**src/rtl/pc_context_sched.sv**
```systemverilog
// Multi-context program counter with preemptive round-robin time slicing and I/O stall handling.
// Optional macro QUANTUM_PROG_EN adds a run-time programmable quantum (quantum_we/quantum_in).
module pc_context_sched #(
    parameter int          WIDTH      = 32,
    parameter int          NUM_CTX    = 4,
    parameter int          CTX_W      = $clog2(NUM_CTX),
    parameter int          QUANTUM    = 11,
    parameter logic [31:0] CTX_STRIDE = 32'h0000_0400
) (
    input  logic               CLK,
    input  logic               reset,
    input  logic               input_flag,
    input  logic               output_flag,
    input  logic               insert,
    input  logic [WIDTH-1:0]   addressIn,
    input  logic               inProgram,
    input  logic [NUM_CTX-1:0] ctx_active,
`ifdef QUANTUM_PROG_EN
    input  logic               quantum_we,
    input  logic [7:0]         quantum_in,
`endif
    output logic [WIDTH-1:0]   addressOut,
    output logic [CTX_W-1:0]   ctx_id,
    output logic               ContextChange,
    output logic [7:0]         instcount
);

    typedef enum logic [1:0] {RUN, IO_WAIT, SWITCH} state_t;

    state_t             state_q;
    logic [WIDTH-1:0]   addr_q;
    logic [CTX_W-1:0]   ctx_q;
    logic               cc_q;
    logic [7:0]         cnt_q;
    logic               last_ins_q;
    logic               pend_q;

    logic               stall;
    logic [7:0]         cnt_inc;
    logic [7:0]         quantum_last;
    logic [CTX_W-1:0]   next_ctx;
    logic               found;
    logic [CTX_W:0]     idx;
    logic [WIDTH-1:0]   saved_pc [NUM_CTX];

    assign stall   = input_flag | output_flag;
    assign cnt_inc = (cnt_q == 8'hFF) ? cnt_q : cnt_q + 8'd1;

`ifdef QUANTUM_PROG_EN
    logic [7:0] quantum_reg;
    logic [7:0] slice_quantum_q;

    // A newly written quantum only applies once the next slice begins.
    always_ff @(posedge CLK or negedge reset) begin
        if (!reset) begin
            quantum_reg     <= 8'(QUANTUM);
            slice_quantum_q <= 8'(QUANTUM);
        end else begin
            if (quantum_we)
                quantum_reg <= (quantum_in == 8'd0) ? 8'd1 : quantum_in;
            if (state_q == SWITCH || (state_q == RUN && !stall && !inProgram))
                slice_quantum_q <= quantum_reg;
        end
    end
    assign quantum_last = slice_quantum_q - 8'd1;
`else
    assign quantum_last = 8'(QUANTUM - 1);
`endif

    genvar gi;
    generate
        for (gi = 0; gi < NUM_CTX; gi++) begin : g_ctx
            localparam logic [WIDTH-1:0] RST_PC = WIDTH'(64'(gi) * 64'(CTX_STRIDE));
            logic [WIDTH-1:0] pc_q;
            always_ff @(posedge CLK or negedge reset) begin
                if (!reset)
                    pc_q <= RST_PC;
                else if (state_q == SWITCH && ctx_q == CTX_W'(gi))
                    pc_q <= addressIn;
            end
            assign saved_pc[gi] = pc_q;
        end
    endgenerate

    // Round-robin: first active context after the running one; itself only by wrap-around.
    always_comb begin
        next_ctx = ctx_q;
        found    = 1'b0;
        idx      = '0;
        for (int k = 1; k < NUM_CTX; k++) begin
            idx = {1'b0, ctx_q} + (CTX_W+1)'(k);
            if (idx >= (CTX_W+1)'(NUM_CTX))
                idx = idx - (CTX_W+1)'(NUM_CTX);
            if (!found && ctx_active[idx[CTX_W-1:0]]) begin
                found    = 1'b1;
                next_ctx = idx[CTX_W-1:0];
            end
        end
    end

    always_ff @(posedge CLK or negedge reset) begin
        if (!reset) begin
            state_q    <= RUN;
            addr_q     <= '0;
            ctx_q      <= '0;
            cc_q       <= 1'b0;
            cnt_q      <= 8'd0;
            last_ins_q <= 1'b0;
            pend_q     <= 1'b0;
        end else begin
            cc_q <= 1'b0;
            case (state_q)
                RUN: begin
                    if (stall) begin
                        // A stall landing on the expiry cycle defers the switch until I/O ends.
                        state_q <= IO_WAIT;
                        pend_q  <= inProgram && (cnt_q >= quantum_last);
                    end else if (!inProgram) begin
                        addr_q <= addressIn;
                        cnt_q  <= 8'd0;
                        pend_q <= 1'b0;
                    end else begin
                        addr_q <= addressIn;
                        cnt_q  <= cnt_inc;
                        if (cnt_q >= quantum_last)
                            state_q <= SWITCH;
                    end
                end
                IO_WAIT: begin
                    if (stall && (insert != last_ins_q)) begin
                        addr_q     <= addressIn;
                        cnt_q      <= cnt_inc;
                        last_ins_q <= insert;
                        if (cnt_q >= quantum_last)
                            pend_q <= 1'b1;
                    end
                    if (!stall) begin
                        state_q <= (pend_q && inProgram) ? SWITCH : RUN;
                        pend_q  <= 1'b0;
                    end
                end
                SWITCH: begin
                    if (next_ctx != ctx_q) begin
                        ctx_q  <= next_ctx;
                        addr_q <= saved_pc[next_ctx];
                        cc_q   <= 1'b1;
                    end else begin
                        addr_q <= addressIn;
                    end
                    cnt_q   <= 8'd0;
                    pend_q  <= 1'b0;
                    state_q <= RUN;
                end
                default: state_q <= RUN;
            endcase
        end
    end

    assign addressOut    = addr_q;
    assign ctx_id        = ctx_q;
    assign ContextChange = cc_q;
    assign instcount     = cnt_q;

endmodule

```
**config.mk**
```make
export PLATFORM = asap7
export DESIGN_NAME = pc_context_sched
export DESIGN_NICKNAME = d
export VERILOG_FILES = /design/src/rtl/pc_context_sched.sv
export SDC_FILE = /design/constraint.sdc
export NUM_CORES = 1
export LEC_CHECK = 0
export BUFFER_PORTS_ARGS = -buffer_cell BUFx2_ASAP7_75t_R
export CAP_MARGIN = 20
export CORE_UTILIZATION = 45
export CORNER = TC
export CTS_CLUSTER_DIAMETER = 40
export DETAILED_ROUTE_END_ITERATION = 16
export PLACE_DENSITY = 0.77
export SYNTH_ARGS = -nofsm -noshare
export SYNTH_HDL_FRONTEND = slang
export SYNTH_SLANG_ARGS = --single-unit
```
**constraint.sdc**
```tcl
# times in ps, capacitances in fF
create_clock -name CLK -period 610 [get_ports CLK]
set_clock_uncertainty 5 [all_clocks]
set_input_delay 30.5 -clock CLK [delete_from_list [all_inputs] [get_ports CLK]]
set_output_delay 30.5 -clock CLK [all_outputs]
set_load 1 [all_outputs]
```
==> results of run 1 <==
cell usage in the layout (no fill, tap or decap), drive strengths merged, types with 7 or more instances in the layout:
cell       instances
AND2              36
BUF              251
NAND2             41
AOI22             33
AO21             137
OR5               33
NOR2             134
AND3             137
DFFASRHQN        175
TIEHI            175
INV               59
OA21              11
CKINVDC            7
metal layers:
| layer | vias to the layer above | global-route usage | share of wire |
|---|---|---|---|
| M6 | 0 | 0 | 0 |
| M2 | 5292 | 0.209 | 0.34 |
| M5 | 0 | 0.0256 | 0.030 |
| M4 | 74 | 0.0200 | 0.11 |
| M1 | 3571 | - | - |
| M3 | 635 | 0.201 | 0.52 |
| M7 | - | 0 | 0 |
cells by family (layout without fill, tap and decap cells):
kind of cell,count (synthesis),in the layout,share of synthesized area
and+or+nand+nor,392,392,0.282
AOI/OAI and AO/OA,194,194,0.147
DFF,175,175,0.499
buffers and inverters,126,317,0.0680
xor gates and xnor gates,2,2,0.00252
adders and majority gates,1,1,0.000988
other,1,175,0.000329
per-stage QoR:
step / util / instances
finish: 0.555 / 1382
global route: 0.555 / 1382
CTS: 0.555 / 1381
detailed placement: 0.498 / 1216
global placement: 0.498 / 1216
floorplan: - / 1065
area by class of cell:
class	count	area (sq um)
clock buffer	19	3.75
sequential	175	66.3
inverter	53	2.41
tie	175	7.65
fill	1556	130
timing repair buffer	232	17.3
multi-input combinational	589	57.4
tap	126	3.67
clock inverter	13	3.03
synth_stat cells (3+ instances only):
library cell  instances
AND2x2               36
AND3x1              137
AO21x1              136
AOI22x1              33
BUFx2                51
BUFx3                 6
BUFx6f               13
DFFASRHQNx1         175
INVx1                49
NAND2x1               7
NAND2x2              34
NOR2x1              134
OA211x2               5
OA21x2               11
OAI21x1               5
OR3x1                 3
OR4x1                 4
OR5x1                33
power by group:
group	switching, mW	total (mW)	internal (mW)
clock network	0.151	0.295	0.144
logic	0.320	0.646	0.327
registers	0.0807	0.520	0.439
total	0.551	1.46	0.910
worst register-to-register path, delay by kind of cell (launching register included):
kind	cells	stage delay (ps)
AOI/OAI and AO/OA	2	117
DFF	1	87
buffers and inverters	4	134
and+or+nand+nor	3	65
worst max path at each step:
stage / from / to / cells past startpoint
2_1_floorplan: ctx_id[0]$_DFFE_PN0P_ / addressOut[26]$_DFFE_PN0P_ / 9
3_3_place_gp: ctx_id[0]$_DFFE_PN0P_ / addressOut[8]$_DFFE_PN0P_ / 7
3_5_place_dp: ctx_id[0]$_DFFE_PN0P_ / addressOut[11]$_DFFE_PN0P_ / 7
4_1_cts: state_q[1]$_DFFE_PN0P_ / addressOut[15]$_DFFE_PN0P_ / 9
5_1_grt: state_q[1]$_DFFE_PN0P_ / addressOut[15]$_DFFE_PN0P_ / 9
6_report: state_q[1]$_DFFE_PN0P_ / addressOut[15]$_DFFE_PN0P_ / 9
flip-flops by register name, indices dropped and copies added (netlist names):
signal,cells
instcount,8
ctx_id,2
state_q,2
addressOut,32
pend_q,1
g_ctx.pc_q,128
ContextChange,1
last_ins_q,1
==> flow_summary.toml, run 1 <==
[clocking]
htree_levels = 4
clkTransAtPathRegs_ps = 19
postCtsSetupRepairBufs = 0
clock_latency_ps = 86
cts_tree = "done"
cts.sinks = 175
numCtsBuffers = 17
root_buffer = "BUFx4"
holdBufCountCts = 133
post_cts_resized = 0
clockBufferDepth = 2

[finish]
insertedDiodeCount = 0
drive_gt1_frac = 0.287
nets = 1285
final_cell_area_sq_um = 162
areaGrowthSynthToFinish_pct = 21.7

[synth]
ys_types = 33
synth_top_area_share = 0.499
synthTopCellsByArea = "DFFASRHQNx1, AND3x1, AO21x1, NOR2x1, NAND2x2"
seq_area_frac_synth = 0.499
syn_avg_cell_area_sq_um = 0.149
ys_ff_latch = 175
synth_area_sq_um = 133
synth_ff_type = "DFFASRHQNx1"
yosys_warnings = 1
synthArstFlopShare = 1.00
yosysTopAreaCell = "DFFASRHQNx1"
netlist_instances = 891

[critical_path]
cp_max_fo = 25
r2r_start = "state_q[1]$_DFFE_PN0P_"
cp_data_arrival_time_ps = 488
worstReg2RegEnd = "addressOut[15]$_DFFE_PN0P_"
ff2ff_setup_slack_ps = 182
max_stage_delay_ps = 87
crit_type = "reg -> reg"
cp-start-kind = "flop"
cp-end-kind = "flop"
ff2ff_path_depth = 9
critPathTopFamily = "buffers and inverters"
crit_chain = "INVx2 > OR2x6 > BUFx2 > INVx3 > AND3x1 > AOI21x1 > BUFx3 > AOI22x1 > NAND2x2"
cp_slowest_cell = "DFFASRHQNx1"
path_buf_inv = 4
crit_required_ps = 670

[detailed_routing]
drc = 0
wl_m4_microns = 299
antenna_left = 0
drt_wl_total_mm = 2.75
drt-m2-wl_microns = 943
route.vias.total = 9572
m3_length_mm = 1.43
drt_iter0_drc = 333
drt-pass1-iter-count = 6
via_per_inst = 6.93
wl_per_cell_microns = 1.99

[floorplanning]
coreArea_sq_um = 291
die_w_microns = 19.2
boundaryPins = 85
initial_core_util = 0.456
fp.dieArea_sq_um = 368
die_h_microns = 19.2
num_rows = 63

[timing]
timing.slew.headroom = 0.235
post-route-min-period_ps = 428
setup_viol = 0
whs_ps = 4.89
period_share = 0.701
hold_viol = 0
rsz0062_at_grt = "no"
worstMarginPinSlew_ps = 245
setup_ws_ps = 182
slew_viol_final = 0
max_freq_ghz = 2.34
tns_ps = 0

[worst_hold_path]
min_delay_worst_endpoint = "addressOut[21]$_DFFE_PN0P_"
hold_class = "in -> reg"
min_path_cells = 5
holdCritStartpoint = "addressIn[21]"

[grt]
grt_pass1_vias = 9157
grt_pass1_wl_mm = 4.47
overflow = 0
grt_util_all_layers = 0.0934
grt_max_degree = 74

[placement]
place_congestion = 0.537
portBuffers = 84
dp_slack_ps = 204
detailedPlacementHpwl_mm = 1.62
placed_area_sq_um = 145

[pwr]
p_total_mw = 1.46
leakage_nw = 109
ir_drop_uv = 2540
power.density_mw_per_mm2 = 9040

[status]
status = "complete, no violations"

[run]
drv_cap = 0
(Power assumes the default switching activity.)
==> run 2, diff against run 1 <==
PLACE_DENSITY = 0.79   (was 0.77)
clock period = 357 ps   (was 610 ps; I/O delays follow)
==> run 2 against run 1 <==
- design area is 1.4% higher
- routed wire length is 2.7% higher
- sequential share of layout area is 0.56 points lower
- cell count is 2.2% higher
- flip-flop and latch count stayed put
- non-clock buffer count is 31 higher
- setup slack worse by 170 ps
- clock-buffer cell count is 1 lower
- utilization is 0.76 points higher
- critical path type unchanged
- critical endpoint is now addressOut[23]$_DFFE_PN0P_
==> flow_summary.toml, run 2 (same netlist as run 1, synthesis figures left out) <==
[worst_hold_path]
holdCritStartpoint = "addressIn[25]"
hold_class = "in -> reg"
min_delay_worst_endpoint = "g_ctx[1].pc_q[25]$_DFFE_PN0P_"
min_path_cells = 5

[finish]
stdcell_count = 1413
final_common_cell = "BUFx2"
regArea_sq_um = 66.3
nFillCells = 1457
final_cell_mix = "BUFx2, DFFASRHQNx1, TIEHIx1"
insertedDiodeCount = 0
regMostFlops = "g_ctx.pc_q"
drive_gt1_frac = 0.304
multiInputGateArea_sq_um = 57.4
largest_reg_flops = 128
nets = 1316
areaGrowthSynthToFinish_pct = 23.3

[clocking]
cts_tree = "done"
cts.sinks = 175
clock_latency_ps = 88
clkTransAtPathRegs_ps = 21
root_buffer = "BUFx4"
clockBufferDepth = 2
numCtsBuffers = 17
htree_levels = 4
postCtsSetupRepairBufs = 0
holdBufCountCts = 145

[placement]
dp_cells = 1233
place_congestion = 0.552
detailedPlacementHpwl_mm = 1.73
portBuffers = 84

[floorplanning]
die_w_microns = 19.2
num_rows = 63
coreArea_sq_um = 291
fp.dieArea_sq_um = 368
initial_core_util = 0.456
boundaryPins = 85
die_h_microns = 19.2

[timing]
post-route-min-period_ps = 344
tns_ps = 0
worstMarginPinSlew_ps = 173
rsz0062_at_grt = "no"
max_freq_ghz = 2.91
setup_viol = 0
period_share = 0.963
whs_ps = 1.21
slew_viol_final = 0
hold_viol = 0
timing.slew.headroom = 0.458

[detailed_routing]
drt_iter0_drc = 264
highest-signal-layer = "M5"
antenna_left = 0
drt-m2-wl_microns = 968
wl_per_cell_microns = 2.00
via_per_inst = 6.88
drc = 0
drt-pass1-iter-count = 4
drt_wl_total_mm = 2.83
route.vias.total = 9728
wl_m4_microns = 328
m3_length_mm = 1.45

[pwr]
comb_power_share = 0.453
netSwitchingFraction = 0.380
p_total_mw = 2.52
p_clk_frac = 0.198
seqPwrFrac = 0.350
leakage_nw = 114
ir_drop_uv = 6270
power.density_mw_per_mm2 = 15400
p_sw_uw = 959
internal-power_mw = 1.56

[grt]
grt_util_all_layers = 0.0942
grt_max_degree = 83
overflow = 0
grt_pass1_vias = 9141
grt_pass1_wl_mm = 4.50

[critical_path]
cp-start-kind = "flop"
ff2ff_setup_slack_ps = 13
worstReg2RegEnd = "addressOut[23]$_DFFE_PN0P_"
ff2ff_path_depth = 7
crit_type = "reg -> reg"
crit_required_ps = 419
r2r_start = "ctx_id[0]$_DFFE_PN0P_"
cp_max_fo = 50
cp_data_arrival_time_ps = 405
cp-end-kind = "flop"

[status]
status = "complete, no violations"

[run]
drv_cap = 0
[run 2: cell count changes in the layout (fill, tap and decap cells not counted), moves of 2 or more]
| cell | delta |
|---|---|
| BUFx6f | +9 |
| INVx8 | +3 |
| BUFx2 | +13 |
| BUFx3 | +8 |
| INVx6 | -2 |
| CKINVDCx5p33 | -2 |
| INVx5 | +3 |
[run 2: critical path, stage by stage (launching register included)]
cell and delay (ps):
DFFASRHQNx1 85, AND2x2 37, OA21x2 26, OR2x2 26, BUFx6f 36, AND3x1 30
OR5x1 54, NAND2x2 15
[run 2: worst max path at each step]
stage          slack [ps]                          to                    from
2_1_floorplan          49  addressOut[26]$_DFFE_PN0P_   ctx_id[0]$_DFFE_PN0P_
6_report               13  addressOut[23]$_DFFE_PN0P_   ctx_id[0]$_DFFE_PN0P_
5_1_grt                 6  addressOut[25]$_DFFE_PN0P_  state_q[1]$_DFFE_PN0P_
3_5_place_dp           22  addressOut[23]$_DFFE_PN0P_   ctx_id[0]$_DFFE_PN0P_
4_1_cts                18  addressOut[17]$_DFFE_PN0P_  state_q[1]$_DFFE_PN0P_
3_3_place_gp           26       ctx_id[0]$_DFFE_PN0P_   ctx_id[0]$_DFFE_PN0P_
[run 2: cell type report]
| cell class | count | share of cell area |
|---|---|---|
| clock buffer | 18 | 0.0218 |
| clock inverter | 14 | 0.0140 |
| inverter | 53 | 0.0147 |
| multi-input combinational | 589 | 0.350 |
| sequential | 175 | 0.405 |
| tap | 126 | 0.0224 |
| tie | 175 | 0.0467 |
| timing repair buffer | 263 | 0.125 |
[run 2: per-stage QoR]
stage	area [sq um]	worst slack [ps]	utilization
after global placement	147	25.8	0.505
after CTS	164	18.5	0.562
after floorplan	140	49.2	-
after global routing	164	5.65	0.563
after detailed placement	147	22.3	0.505
final	164	13.3	0.563
[run 2: layer usage]
layer / up-vias / GRT usage
M1: 3632 / -
M2: 5363 / 0.216
M3: 663 / 0.199
M4: 70 / 0.0222
M5: 0 / 0.0234
M6: 0 / 0
M7: - / 0
[run 2: power groups by stage]
stage	clock network [mW]	registers, mW	logic [mW]
floorplan	0	0.873	0.963
global placement	0	0.892	1.07
detailed placement	0	0.894	1.08
CTS	0.499	0.882	1.14
global route	0.515	0.893	1.20
finish	0.498	0.883	1.14
==> run 3, diff against run 2 <==
ABC_AREA = 1   (was not set)
==> run 3 against run 2 <==
- the run now ends with setup timing unresolved
- utilization grew 2.2 points
- clock power down 5.2%
- largest cell class is now multi-input combinational cells
- maximum frequency down 16%
- flip-flop and latch count did not move
- first-iteration DRC count decreased by 19%
- worst hold slack gained 2.6 ps
- routed wire length increased by 18%
==> flow_summary.toml, run 3 <==
[status]
status = "finished, violations left"
violations = "setup timing"

[placement]
dp_cells = 1427
place_congestion = 0.570
portBuffers = 84
dp_slack_ps = -46.2
detailedPlacementHpwl_mm = 1.99

[critical_path]
path_buf_inv = 5
crit_type = "reg -> reg"
crit_chain = "BUFx6f > XOR2x2 > OAI21x1 > NAND2x2 > BUFx3 > BUFx6f > NOR3x1 > OAI21x1 > AOI21x1 > NOR2x1 > OAI21x1 > BUFx6f > BUFx12f > AND2x4 > OAI21x1"
cp_slowest_cell = "DFFASRHQNx1"
cp-start-kind = "flop"
cp-end-kind = "flop"
cp_max_fo = 7
cpMostUsedCell = "OAI21x1"
cp_data_arrival_time_ps = 469
ff2ff_setup_slack_ps = -52
crit_required_ps = 417
critPathTopFamily = "buffers and inverters"
max_stage_delay_ps = 67

[clocking]
cts_tree = "done"
cts.sinks = 175
htree_levels = 4
clock_latency_ps = 89
clockBufferDepth = 2
root_buffer = "BUFx4"
clkTransAtPathRegs_ps = 18
numCtsBuffers = 17

[finish]
drive_gt1_frac = 0.285
final_cell_mix = "BUFx2, DFFASRHQNx1, TIEHIx1"
nets = 1548
regMostFlops = "g_ctx.pc_q"
insertedDiodeCount = 0
stdcell_count = 1653
largest_reg_flops = 128
final_common_cell = "BUFx2"
areaGrowthSynthToFinish_pct = 28.3

[synth]
yosys_warnings = 1
netlist_instances = 1064
yosys-top-cells-count = "DFFASRHQNx1, NOR2x1, AOI21x1, OAI21x1, AO21x1"
yosysMostFrequentCell = "DFFASRHQNx1"
synth_ff_type = "DFFASRHQNx1"
synth_area_sq_um = 150
seq_area_frac_synth = 0.442
synthArstFlopShare = 1.00
synth_top_area_share = 0.442
ys_types = 34
ys_ff_latch = 175
yosysTopAreaCell = "DFFASRHQNx1"
synthTopCellsByArea = "DFFASRHQNx1, AOI21x1, OAI21x1, NOR2x1, AO21x1"
syn_avg_cell_area_sq_um = 0.141

[grt]
grt_pass1_wl_mm = 5.35
grt_pass1_vias = 10449
overflow = 0
grt_util_all_layers = 0.101
grt_max_degree = 65

[floorplanning]
die_w_microns = 20.3
num_rows = 67
boundaryPins = 85
die_h_microns = 20.3
fp.dieArea_sq_um = 411
initial_core_util = 0.456
coreArea_sq_um = 329

[timing]
setup_ws_ps = -51.8
worstMarginPinSlew_ps = 151
period_share = 1.15
timing.slew.headroom = 0.530
post-route-min-period_ps = 409
hold_viol = 0
slew_viol_final = 0
setup_viol = 35
rsz0062_at_grt = "yes"
max_freq_ghz = 2.45

[detailed_routing]
via_per_inst = 6.83
drt_wl_total_mm = 3.34
drt-m2-wl_mm = 1.17
drt_iter0_drc = 213
drt-pass1-iter-count = 4
route.vias.total = 11291
m3_length_mm = 1.70
wl_per_cell_microns = 2.02
antenna_left = 0
drc = 0
wl_m4_microns = 383

[pwr]
power.density_mw_per_mm2 = 20100
leakage_nw = 146
ir_drop_uv = 11600

[worst_hold_path]
hold_class = "in -> reg"

[run]
drv_cap = 0
[run 3: power breakdown]
group	switching [mW]	internal, mW	leakage (nW)
Sequential	0.196	0.853	27.2
Combinational	1.34	1.02	112
Clock	0.241	0.231	6.94
Total	1.77	2.11	146
[run 3: final timing paths]
| kind | from | to | cells after the start |
|---|---|---|---|
| worst max-delay path | ctx_id[0]$_DFFE_PN0P_ | addressOut[11]$_DFFE_PN0P_ | 15 |
| worst min-delay path | addressIn[11] | g_ctx[3].pc_q[11]$_DFFE_PN1P_ | 5 |
| worst max register to register | ctx_id[0]$_DFFE_PN0P_ | addressOut[11]$_DFFE_PN0P_ | 15 |
| worst min register to register | instcount[7]$_DFFE_PN0P_ | instcount[6]$_DFFE_PN0P_ | 1 |
| max in group asynchronous | reset | g_ctx[2].pc_q[11]$_DFFE_PN1P_ | 7 |
| min in group asynchronous | reset | g_ctx[1].pc_q[22]$_DFFE_PN0P_ | 6 |
[run 3: area by class of cell]
cell class              count  area [sq um]
fillers                  1577           137
multi-input cells         716          74.1
flip-flops and latches    175          66.3
repair buffers            326          30.7
tie cells                 175          7.65
inverters                  95          4.32
well taps                 134          3.91
clock buffers              19          3.65
clock inverters            13          1.90
[run 3: kinds of logic (layout without fill, tap and decap cells)]
kind of cell | count (synthesis) | in the layout | share of synthesized area
compound gates | 421 | 421 | 0.301
xor+xnor | 4 | 4 | 0.00427
other cells | 1 | 175 | 0.000291
simple gates | 290 | 291 | 0.175
buf+inv | 173 | 453 | 0.0766
flops | 175 | 175 | 0.442
[run 3: per-layer routing]
metal,part of all wire,track usage
M4,0.11,0.0208
M6,0,0
M5,0.024,0.0227
M2,0.35,0.239
M7,0,0
M3,0.51,0.209
[run 3: metrics by stage]
step | cell area (sq um) | hold slack [ps] | power, mW | TNS (ps) | util
floorplan | 159 | -13.8 | 2.70 | -331 | -
global placement | 167 | 30.1 | 3.04 | -1117 | 0.509
detailed placement | 167 | 30.1 | 3.06 | -1369 | 0.509
CTS | 191 | 0.119 | 3.81 | -1110 | 0.579
global route | 193 | 0.629 | 4.00 | -1943 | 0.585
finish | 193 | 3.84 | 3.88 | -1535 | 0.585
[run 3: worst min-delay path, stage by stage]
cell    delay (ps)
BUFx2           15
BUFx2           17
BUFx2           17
BUFx2           22
AO21x1          22
[run 3: what timing repair did]
action,in CTS,in global routing
pin swaps,13,9
setup buffers,19,2
hold buffers,149,5
hold endpoints to repair,246,11
cloned,17,3
endpoints found under the setup margin,34,35
